$ cat config.mk
export PLATFORM = ihp-sg13g2
export DESIGN_NAME = nibble_add_sequencer
export DESIGN_NICKNAME = d
export VERILOG_FILES = /design/src/rtl/nibble_add_sequencer_pkg.sv /design/src/rtl/paralleladder.sv /design/src/rtl/nibble_add_sequencer.sv
export SDC_FILE = /design/constraint.sdc
export NUM_CORES = 1
export LEC_CHECK = 0
export BUFFER_PORTS_ARGS = -buffer_cell sg13g2_buf_2
export CAP_MARGIN = 5
export CORE_MARGIN = 20
export CORE_UTILIZATION = 30
export CTS_BUF_LIST = sg13g2_buf_2
export CTS_CLUSTER_SIZE = 8
export DETAILED_ROUTE_END_ITERATION = 16
export GPL_TIMING_DRIVEN = 0
export PLACE_DENSITY = 0.6
export SETUP_SLACK_MARGIN = 0.5
export SLEW_MARGIN = 0
export SYNTH_ARGS = -nofsm -noshare
export SYNTH_HDL_FRONTEND = slang
export SYNTH_HIERARCHICAL = 1
export SYNTH_SLANG_ARGS = --single-unit
export TNS_END_PERCENT = 30
$ cat constraint.sdc
create_clock -name clk -period 1.6 [get_ports clk]
set_input_delay 0.16 -clock clk [delete_from_list [all_inputs] [get_ports clk]]
set_output_delay 0.16 -clock clk [all_outputs]
set_load 0.05 [all_outputs]
$ cat src/rtl/nibble_add_sequencer_pkg.sv
// nibble_add_sequencer_pkg: nibble width, default operand size and FSM encoding
package nibble_add_sequencer_pkg;
    localparam int NIBBLE_W    = 4;
    localparam int NIBBLES_DEF = 4;
    typedef enum logic [1:0] {
        IDLE = 2'b00,
        RUN  = 2'b01,
        DONE = 2'b10
    } state_e;
endpackage

$ cat src/rtl/paralleladder.sv
// paralleladder: 4-bit ripple-carry adder
module paralleladder (
    input  logic [3:0] a,
    input  logic [3:0] b,
    input  logic       c,
    output logic [3:0] sum,
    output logic       cout
);
    logic [4:0] cy;
    assign cy[0] = c;
    for (genvar i = 0; i < 4; i++) begin : g_fa
        assign sum[i]  = a[i] ^ b[i] ^ cy[i];
        assign cy[i+1] = (a[i] & b[i]) | (cy[i] & (a[i] ^ b[i]));
    end
    assign cout = cy[4];
endmodule

$ cat src/rtl/nibble_add_sequencer.sv
// nibble_add_sequencer: adds two W-bit operands one nibble per cycle through a single 4-bit adder
module nibble_add_sequencer
    import nibble_add_sequencer_pkg::*;
#(
    parameter int NIBBLES = NIBBLES_DEF
) (
    input  logic                        clk,
    input  logic                        rst,
    input  logic                        start,
    input  logic [NIBBLES*NIBBLE_W-1:0] op_a,
    input  logic [NIBBLES*NIBBLE_W-1:0] op_b,
    input  logic                        cin,
    output logic                        busy,
    output logic                        done,
    output logic [NIBBLES*NIBBLE_W-1:0] result,
    output logic                        cout,
    output logic                        zero
);
    localparam int W  = NIBBLES * NIBBLE_W;
    localparam int IW = (NIBBLES > 1) ? $clog2(NIBBLES) : 1;

    state_e          state_q, state_d;
    logic [IW-1:0]   idx_q, idx_d;
    logic            carry_q, carry_d;
    logic [W-1:0]    a_q, a_d, b_q, b_d, result_q, result_d;
    logic            cout_q, cout_d;
    logic [IW+1:0]   base;
    logic [3:0]      add_sum;
    logic            add_co, accept, last;

    assign accept = start && (state_q != RUN);
    assign last   = (idx_q == IW'(NIBBLES - 1));
    assign base   = {idx_q, 2'b00};

    paralleladder u_add (
        .a    (a_q[base +: NIBBLE_W]),
        .b    (b_q[base +: NIBBLE_W]),
        .c    (carry_q),
        .sum  (add_sum),
        .cout (add_co)
    );

    always_ff @(posedge clk or posedge rst) begin
        if (rst) state_q <= IDLE;
        else     state_q <= state_d;
    end

    always_comb begin
        state_d = IDLE;
        if (accept)                     state_d = RUN;
        else if (state_q == RUN)        state_d = last ? DONE : RUN;
    end

    always_comb begin
        busy   = (state_q == RUN);
        done   = (state_q == DONE);
        result = result_q;
        cout   = cout_q;
        zero   = (result_q == '0);
    end

    always_comb begin
        a_d      = a_q;
        b_d      = b_q;
        idx_d    = idx_q;
        carry_d  = carry_q;
        result_d = result_q;
        cout_d   = cout_q;
        if (accept) begin
            a_d     = op_a;
            b_d     = op_b;
            idx_d   = '0;
            carry_d = cin;
        end else if (state_q == RUN) begin
            result_d[base +: NIBBLE_W] = add_sum;
            carry_d = add_co;
            idx_d   = last ? '0 : idx_q + IW'(1);
            cout_d  = last ? add_co : cout_q;
        end
    end

    always_ff @(posedge clk or posedge rst) begin
        if (rst) begin
            a_q      <= '0;
            b_q      <= '0;
            idx_q    <= '0;
            carry_q  <= 1'b0;
            result_q <= '0;
            cout_q   <= 1'b0;
        end else begin
            a_q      <= a_d;
            b_q      <= b_d;
            idx_q    <= idx_d;
            carry_q  <= carry_d;
            result_q <= result_d;
            cout_q   <= cout_d;
        end
    end
endmodule

# ---- Word level (Yosys, flattened, before mapping)
# Cells that the tools add are included.
dict set report totals {
  reg_bits 54
  latch_bits 0
  ramBits 0
  rom_bits 0
  in_bits 36
  out_inout_bits 20
  wordCells 52
  memories 0
}
dict set report classes {
  addsub 2
  n_mul 0
  div 0
  n_lt_le_gt_ge 0
  n_eq_ne 4
  shift 4
  muxes 9
  bitwise_logic 21
  n_reduce_logical 5
}
# cell count
set ops {}
lappend ops {{$shiftx 16x5->4} 2}
lappend ops {{$bwmux 16} 1}
lappend ops {{$logic_not 16->1} 1}
lappend ops {{$shift 4x6->16 const A} 1}
lappend ops {{$shiftx 4x6->16} 1}
lappend ops {{$mux 2} 6}
lappend ops {{$and 1x1->1} 8}
lappend ops {{$xor 1x1->1} 8}
lappend ops {{$neg 4->6} 1}
lappend ops {{$eq 2x2->1 const B} 2}
lappend ops {{$or 1x1->1} 4}
lappend ops {{$reduce_and 3->1} 1}
lappend ops {{$add 2x1->2 const B} 1}
lappend ops {{$eq 2x1->1 const B} 1}
lappend ops {{$mux 1} 2}
lappend ops {{$ne 2x1->1 const B} 1}
lappend ops {{$reduce_and 2->1} 1}
lappend ops {{$reduce_bool 2->1} 1}
lappend ops {{$logic_and 1x1->1} 1}
lappend ops {{$not 1->1} 1}

# ---- Longest topological paths before layout
# Gate-level depths: netlist (run 1).
dict set report logic_depth {
  ltp_word 12
  mapped_depth 8
  ltp_nobuf 7
}

# ---- Hierarchy
# Netlist (run 1), hierarchy kept.
# module instances cells_each area_each_um2 seq_area_each_um2
set modules_own_cells {}
lappend modules_own_cells {nibble_add_sequencer 1 142 4174.9 2645.4}
lappend modules_own_cells {paralleladder 1 22 241.3 0.0}

# ---- Least setup slack after synthesis (run 1)
# Ideal clock, no wire load.
dict set report synth_path {
  kind {register to register}
  from {reg idx_q[0]}
  to {reg result_q[3], in the netlist result[3]}
  setup_time_ns 0.124
  t_arrival_ns 1.347
  required_time_ns 1.476
  slack_ns 0.129
  path_stages_with_launch 9
  n_path_buf 1
  synth_period_minus_slack_ns 1.471
  path_cell_list {dfrbpq_1 buf_2 mux4_1 o21ai_1 a21oi_2 o21ai_1 nand2_1 xnor2_1 mux2_1}
}
dict set report synth_between {
  elab_chain_len 11
  elab_cells_between_ends 23
  classes_between {add/sub: 1; shift: 4; mux: 1; bitwise: 17}
}
# element line
set synth_lines {}
lappend synth_lines {{from (decl)} nibble_add_sequencer.sv:23} ;# logic [IW-1:0] idx_q, idx_d;
lappend synth_lines {{from (signal assigned)} nibble_add_sequencer.sv:93} ;# idx_q <= idx_d;
lappend synth_lines {{$shiftx 16x5->4 (on tied branches)} {nibble_add_sequencer.sv:36, nibble_add_sequencer.sv:37}}
lappend synth_lines {{$xor 1x1->1} paralleladder.sv:13} ;# assign cy[i+1] = (a[i] & b[i]) | (cy[i] & (a[i] ^ b[i]));
lappend synth_lines {{$and 1x1->1} paralleladder.sv:13}
lappend synth_lines {{$or 1x1->1} paralleladder.sv:13}
lappend synth_lines {{$and 1x1->1} paralleladder.sv:13}
lappend synth_lines {{$or 1x1->1} paralleladder.sv:13}
lappend synth_lines {{$and 1x1->1} paralleladder.sv:13}
lappend synth_lines {{$or 1x1->1} paralleladder.sv:13}
lappend synth_lines {{$xor 1x1->1 (*)} paralleladder.sv:12} ;# assign sum[i] = a[i] ^ b[i] ^ cy[i];
lappend synth_lines {{named net add_sum[3]} nibble_add_sequencer.sv:28} ;# logic [3:0] add_sum;
lappend synth_lines {{$shiftx 4x6->16 (*)} nibble_add_sequencer.sv:75} ;# result_d[base +: NIBBLE_W] = add_sum;
lappend synth_lines {{$bwmux 16 (*)} nibble_add_sequencer.sv:75}
lappend synth_lines {{to (signal assigned)} nibble_add_sequencer.sv:95} ;# result_q <= result_d;
lappend synth_lines {{to (decl)} nibble_add_sequencer.sv:25} ;# logic [W-1:0] a_q, a_d, b_q, b_d, result_q, result_d;
# The timed path passes the listed nets; every way through them passes the cells marked *.
# A chain may end at the register's enable or synchronous reset.

# ---- Final worst setup path (run 1)
dict set report layout_path {
  from {reg idx_q[0]}
  to {reg result_q[15], in the netlist result[15]}
}
# Same word-level chain as after synthesis.

==> results_dict.tcl, run 1 <==
set metrics [dict create \
    cp-end-kind "flop" \
    syn-cell-area_um2 4420 \
    drt_wl_total_mm 8.30 \
    fmax_mhz 660 \
    hold_viol_final 0 \
    metal3_length_mm 4.01 \
    yosysSeqAreaShare_pct 59.9 \
    hp-class "in2reg" \
    hpwl_mm 6.42 \
    wl_per_cell_um 31.2 \
    clk_latency_ns 0.27 \
    maxCapViolations 0 \
    core_um2 14200 \
    grt_max_degree 9 \
    stdcell_area_um2 5460 \
    synthCells 164 \
    antenna_found_initial 0 \
    syn-num-nets 200 \
    die_height_um 161 \
    n_tap_cell 0 \
    drc 0 \
    fin_setup_tns_ns 0 \
    io_buffers 55 \
    num_rows 31 \
    maxSlewViolCount 0 \
    antenna_cells 0 \
    grtUsageTotal_pct 4.41 \
    drive_above_1_share_pct 39.8 \
    crit_arrival_ns 1.66 \
    numClockSinks 54 \
    grt_pass1_wl_mm 12.4 \
    start_util_pct 31.2 \
    synthSimpleGateAreaFrac_pct 5.75 \
    vias_per_cell 5.90 \
    synth_comb_area_leader "multiplexers" \
    slew_headroom_pct 89.4 \
    rsz0062_at_grt "true" \
    drt-initial-drc-count 48 \
    gp_congestion 0.506 \
    postCtsHoldBufs 0 \
    syn_avg_cell_area_um2 26.9 \
    synth_xor_area_share_pct 2.63 \
    fin_crit_sh_pct 94.6 \
    crit_required_ns 1.75 \
    final_antenna_net_count 0 \
    die_x_um 161 \
    cts_tree "done" \
    synthTopCellsByArea "dfrbpq_1, mux2_1, mux4_1" \
    critPathLaunchType "flop" \
    cts_inserted_buffers 9 \
    io_pins 56 \
    drv_fanout 0 \
    die-area_um2 26000 \
    ys_types 29 \
    clockBufferDepth 2 \
    yosysTopAreaCellShare_pct 59.9 \
    htreeDepth 3 \
    wl_metal2_mm 4.25 \
    tightest_slew_ns 0.267 \
    vias 1570 \
    nFillCells 873 \
    dr.pass1.iters 4 \
    dr_wl_metal4_um 31 \
    setup_viol 0 \
    yosysTopAreaCell "dfrbpq_1" \
    cp_max_fo 7 \
    grt_overflow 0 \
    yosys-mux-area-fraction_pct 27.5 \
    period_minus_slack_ns 1.51 \
    nNetsFinal 297 \
    area_growth_syn_to_layout_pct 23.6 \
    first_global_vias 1781 \
    status "complete, no violations" \
    yosysWarningCount 4 \
    clock-root-buffer "buf_2" \
    clkTransAtPathRegs_ns 0.08 \
    final_core_util_pct 38.5 \
    ys_seq_elements 54 \
    finClkSkew_ns 0.0139 \
    worstSetupPathType "reg2reg" \
    placed_area_um2 5030 \
    synth_compound_area_share_pct 2.01 \
]
## worst max-delay path, stage by stage, from the launching register on
cell and delay [ns]:
dfrbpq_2 0.22, buf_8 0.07, buf_16 0.07, mux4_1 0.24, buf_2 0.10, a22oi_1 0.10
a21oi_2 0.10, o21ai_1 0.10, nand2_1 0.08, xnor2_1 0.10, buf_2 0.10, mux2_1 0.12
## per-layer routing
metal | vias up | GRT usage [%] | share of wire, %
Metal5 | - | 0 | 0
Metal4 | 0 | 0 | 0.37
Metal3 | 18 | 7.69 | 48
Metal2 | 707 | 10.2 | 51
Metal1 | 845 | - | -
## synthesized netlist by cell type (all sizes together)
master,n
and2,1
o21ai,5
nor3,2
mux2,50
nand3b,1
or3,1
buf,7
nor4,4
inv,3
xor2,1
a22oi,1
and3,2
xnor2,7
nand2b,1
a21oi,3
or2,1
nor2,3
nand2,6
mux4,8
dfrbpq,54
nor2b,2
and4,1
## cells in the final DEF (no fill, tap or decap), drive strengths merged
cell type    n
nand2b       1
or3          1
mux4         8
and3         2
and4         1
xor2         1
inv          5
nor4         4
nor3         2
nand2        6
or2          1
buf        107
a22oi        1
mux2        50
a21oi        3
nand3b       1
nor2b        2
dfrbpq      54
nor2         3
and2         1
xnor2        7
o21ai        5
## area by class of cell
class	count	area (um2)	area share, %
flip-flops and latches	54	2650	48.6
inverters	3	25.4	0.465
clock buffers	14	127	2.33
clock inverters	2	10.9	0.199
multi-input cells	100	1710	31.3
repair buffers	86	846	15.5
plain buffers	7	88.9	1.63
## metrics by stage
step,hold slack (ns),worst slack [ns],cells
finish,0.0699,0.0859,266
floorplan,0.291,0.257,164
global route,0.0289,-0.0151,266
CTS,0.0564,0.0811,263
detailed placement,0.311,-0.349,233
global placement,0.309,0.0575,219
## registers in the layout, summed over array words and instances, names as in the netlist
signal and flops:
a_q 16, b_q 16, result 16, idx_q 2
state_q 2, carry_q 1, cout 1
## worst paths after layout
path                           from         end  slack [ns]  cells past startpoint
setup / recovery           idx_q[0]  result[15]        0.09                     11
hold / removal              op_a[2]      a_q[2]        0.07                      2
setup reg to reg           idx_q[0]  result[15]        0.09                     11
hold reg to reg              b_q[8]      b_q[8]        0.33                      1
max in group asynchronous       rst   result[0]        0.63                      6
min in group asynchronous       rst   result[7]        0.31                      3
## timing repair
item,in CTS,in global routing
resized for setup,9,20
pin swaps,7,4
setup buffers,14,3
gates cloned,0,0
endpoints found under the setup margin,53,52
## kinds of logic (layout without fill, tap and decap cells)
logic type | after synthesis | after routing
AOI/OAI and AO/OA | 9 | 9
and+or+nand+nor | 25 | 25
buffers and inverters | 10 | 112
DFF | 54 | 54
muxes | 58 | 58
xor gates and xnor gates | 8 | 8
Power of run 1 is left out: the tool's default activity adds up to more than one toggle a clock period on the data nets, which glitch-free logic cannot reach.
==> run 2: changes to the inputs <==
PLACE_DENSITY = not set   (was 0.6)
PLACE_DENSITY_LB_ADDON = 0.25   (was not set)
==> results_dict.tcl, run 2 (same netlist as run 1, synthesis figures left out) <==
set metrics [dict create \
    clock-root-buffer "buf_2" \
    setup_viol 0 \
    num_rows 31 \
    cts_inserted_buffers 9 \
    drt-initial-drc-count 33 \
    status "complete, no violations" \
    r2r_cells 9 \
    drv_fanout 0 \
    worstSetupPathType "reg2reg" \
    slew_headroom_pct 89.2 \
    crit_required_ns 1.75 \
    crit_arrival_ns 1.61 \
    maxCapViolations 0 \
    gp_congestion 0.518 \
    tightest_slew_ns 0.270 \
    drc 0 \
    critPathMaxStageDelay_ns 0.27 \
    cts_tree "done" \
    cp-end-kind "flop" \
    final_cell_mix "buf_2, dfrbpq_1, mux2_1" \
    crit_slowest_cell "mux4_1" \
    final_antenna_net_count 0 \
    finClkSkew_ns 0.00784 \
    fin_crit_sh_pct 91.7 \
    antenna_cells 0 \
    core_um2 14200 \
    hp-class "in2reg" \
    die_height_um 161 \
    io_pins 56 \
    placed_area_um2 5040 \
    r2r_setup_slack_ns 0.13 \
    hold_viol_final 0 \
    clkTransAtPathRegs_ns 0.08 \
    worstHoldEndpoint "b_q[10]" \
    area_growth_syn_to_layout_pct 19.7 \
    hp-start "op_b[10]" \
    critPathLaunchType "flop" \
    cp_max_fo 5 \
    r2r_end "result[3]" \
    worstPathCellList "buf_8, buf_16, mux4_1, a22oi_1, a21oi_2, o21ai_1, nand2_1, xnor2_1, mux2_1" \
    timing.rr.start "idx_q[0]" \
    period_minus_slack_ns 1.47 \
    wl_per_cell_um 32.0 \
    die_x_um 161 \
    critPathBufInv 2 \
    htreeDepth 3 \
    start_util_pct 31.2 \
    numClockSinks 54 \
    n_tap_cell 0 \
    nNetsFinal 294 \
    vias_per_cell 5.78 \
    rsz0062_at_grt "true" \
    grt_overflow 0 \
    final_core_util_pct 37.3 \
    drive_above_1_share_pct 32.6 \
    grt_pass1_wl_mm 12.4 \
    hold_depth 2 \
    crit_family "multiplexers" \
    grtUsageTotal_pct 4.42 \
    dr.pass1.iters 3 \
    hpwl_mm 6.49 \
    maxSlewViolCount 0 \
    clk_latency_ns 0.26 \
    fmax_mhz 682 \
    grt_max_degree 9 \
    io_buffers 55 \
    fin_setup_tns_ns 0 \
    vias 1492 \
    drt_wl_total_mm 8.25 \
    die-area_um2 26000 \
    antenna_found_initial 0 \
    first_global_vias 1708 \
    final_common_cell "buf_2" \
    clockBufferDepth 2 \
    stdcell_area_um2 5290 \
]
[run 2: cell count changes in the layout (fill, tap and decap cells not counted), sizes merged]
cell | before | now
buf | 107 | 99
[run 2: final cells by class]
type	instances	area, um2
Clock inverter	2	10.9
Sequential cell	54	2650
Clock buffer	9	81.6
Timing Repair Buffer	83	760
Buffer	7	88.9
Inverter	3	25.4
Fill cell	869	8890
Multi-Input combinational cell	100	1670
[run 2: worst register-to-register path, stage by stage, from the launching register on]
cell and delay (ns):
dfrbpq_2 0.22, buf_8 0.08, buf_16 0.07, mux4_1 0.27, a22oi_1 0.11, a21oi_2 0.09
o21ai_1 0.10, nand2_1 0.09, xnor2_1 0.17, mux2_1 0.14
[run 2: how the worst max path moves through the flow]
stage	startpoint	depth (start not counted)	end
2_1_floorplan	idx_q[0]	8	result[3]
3_3_place_gp	idx_q[0]	8	result[3]
3_5_place_dp	idx_q[0]	9	result[3]
4_1_cts	idx_q[0]	9	result[3]
5_1_grt	idx_q[0]	9	result[3]
6_report	idx_q[0]	9	result[3]
[run 2: metrics by stage]
stage / std cells / setup slack [ns] / hold slack, ns
global placement: 219 / 0.117 / 0.309
CTS: 256 / 0.120 / 0.0631
detailed placement: 234 / -0.272 / 0.311
global route: 258 / 0.00752 / 0.0389
finish: 258 / 0.134 / 0.0769
floorplan: 164 / 0.257 / 0.291
[run 2: timing repair]
action,4_1_cts,5_1_grt
resized for setup,7,0
hold buffers,0,0
setup endpoints to repair,44,43
pin swaps,7,3
setup buffers,11,2
[run 2: layer usage]
| layer | up-vias | routed length [um] | track usage, % |
|---|---|---|---|
| Metal1 | 835 | - | - |
| Metal2 | 655 | 4180 | 9.92 |
| Metal3 | 2 | 4060 | 7.94 |
| Metal4 | 0 | 6 | 0 |
| Metal5 | - | 0 | 0 |
Power of run 2 is left out for the same reason.
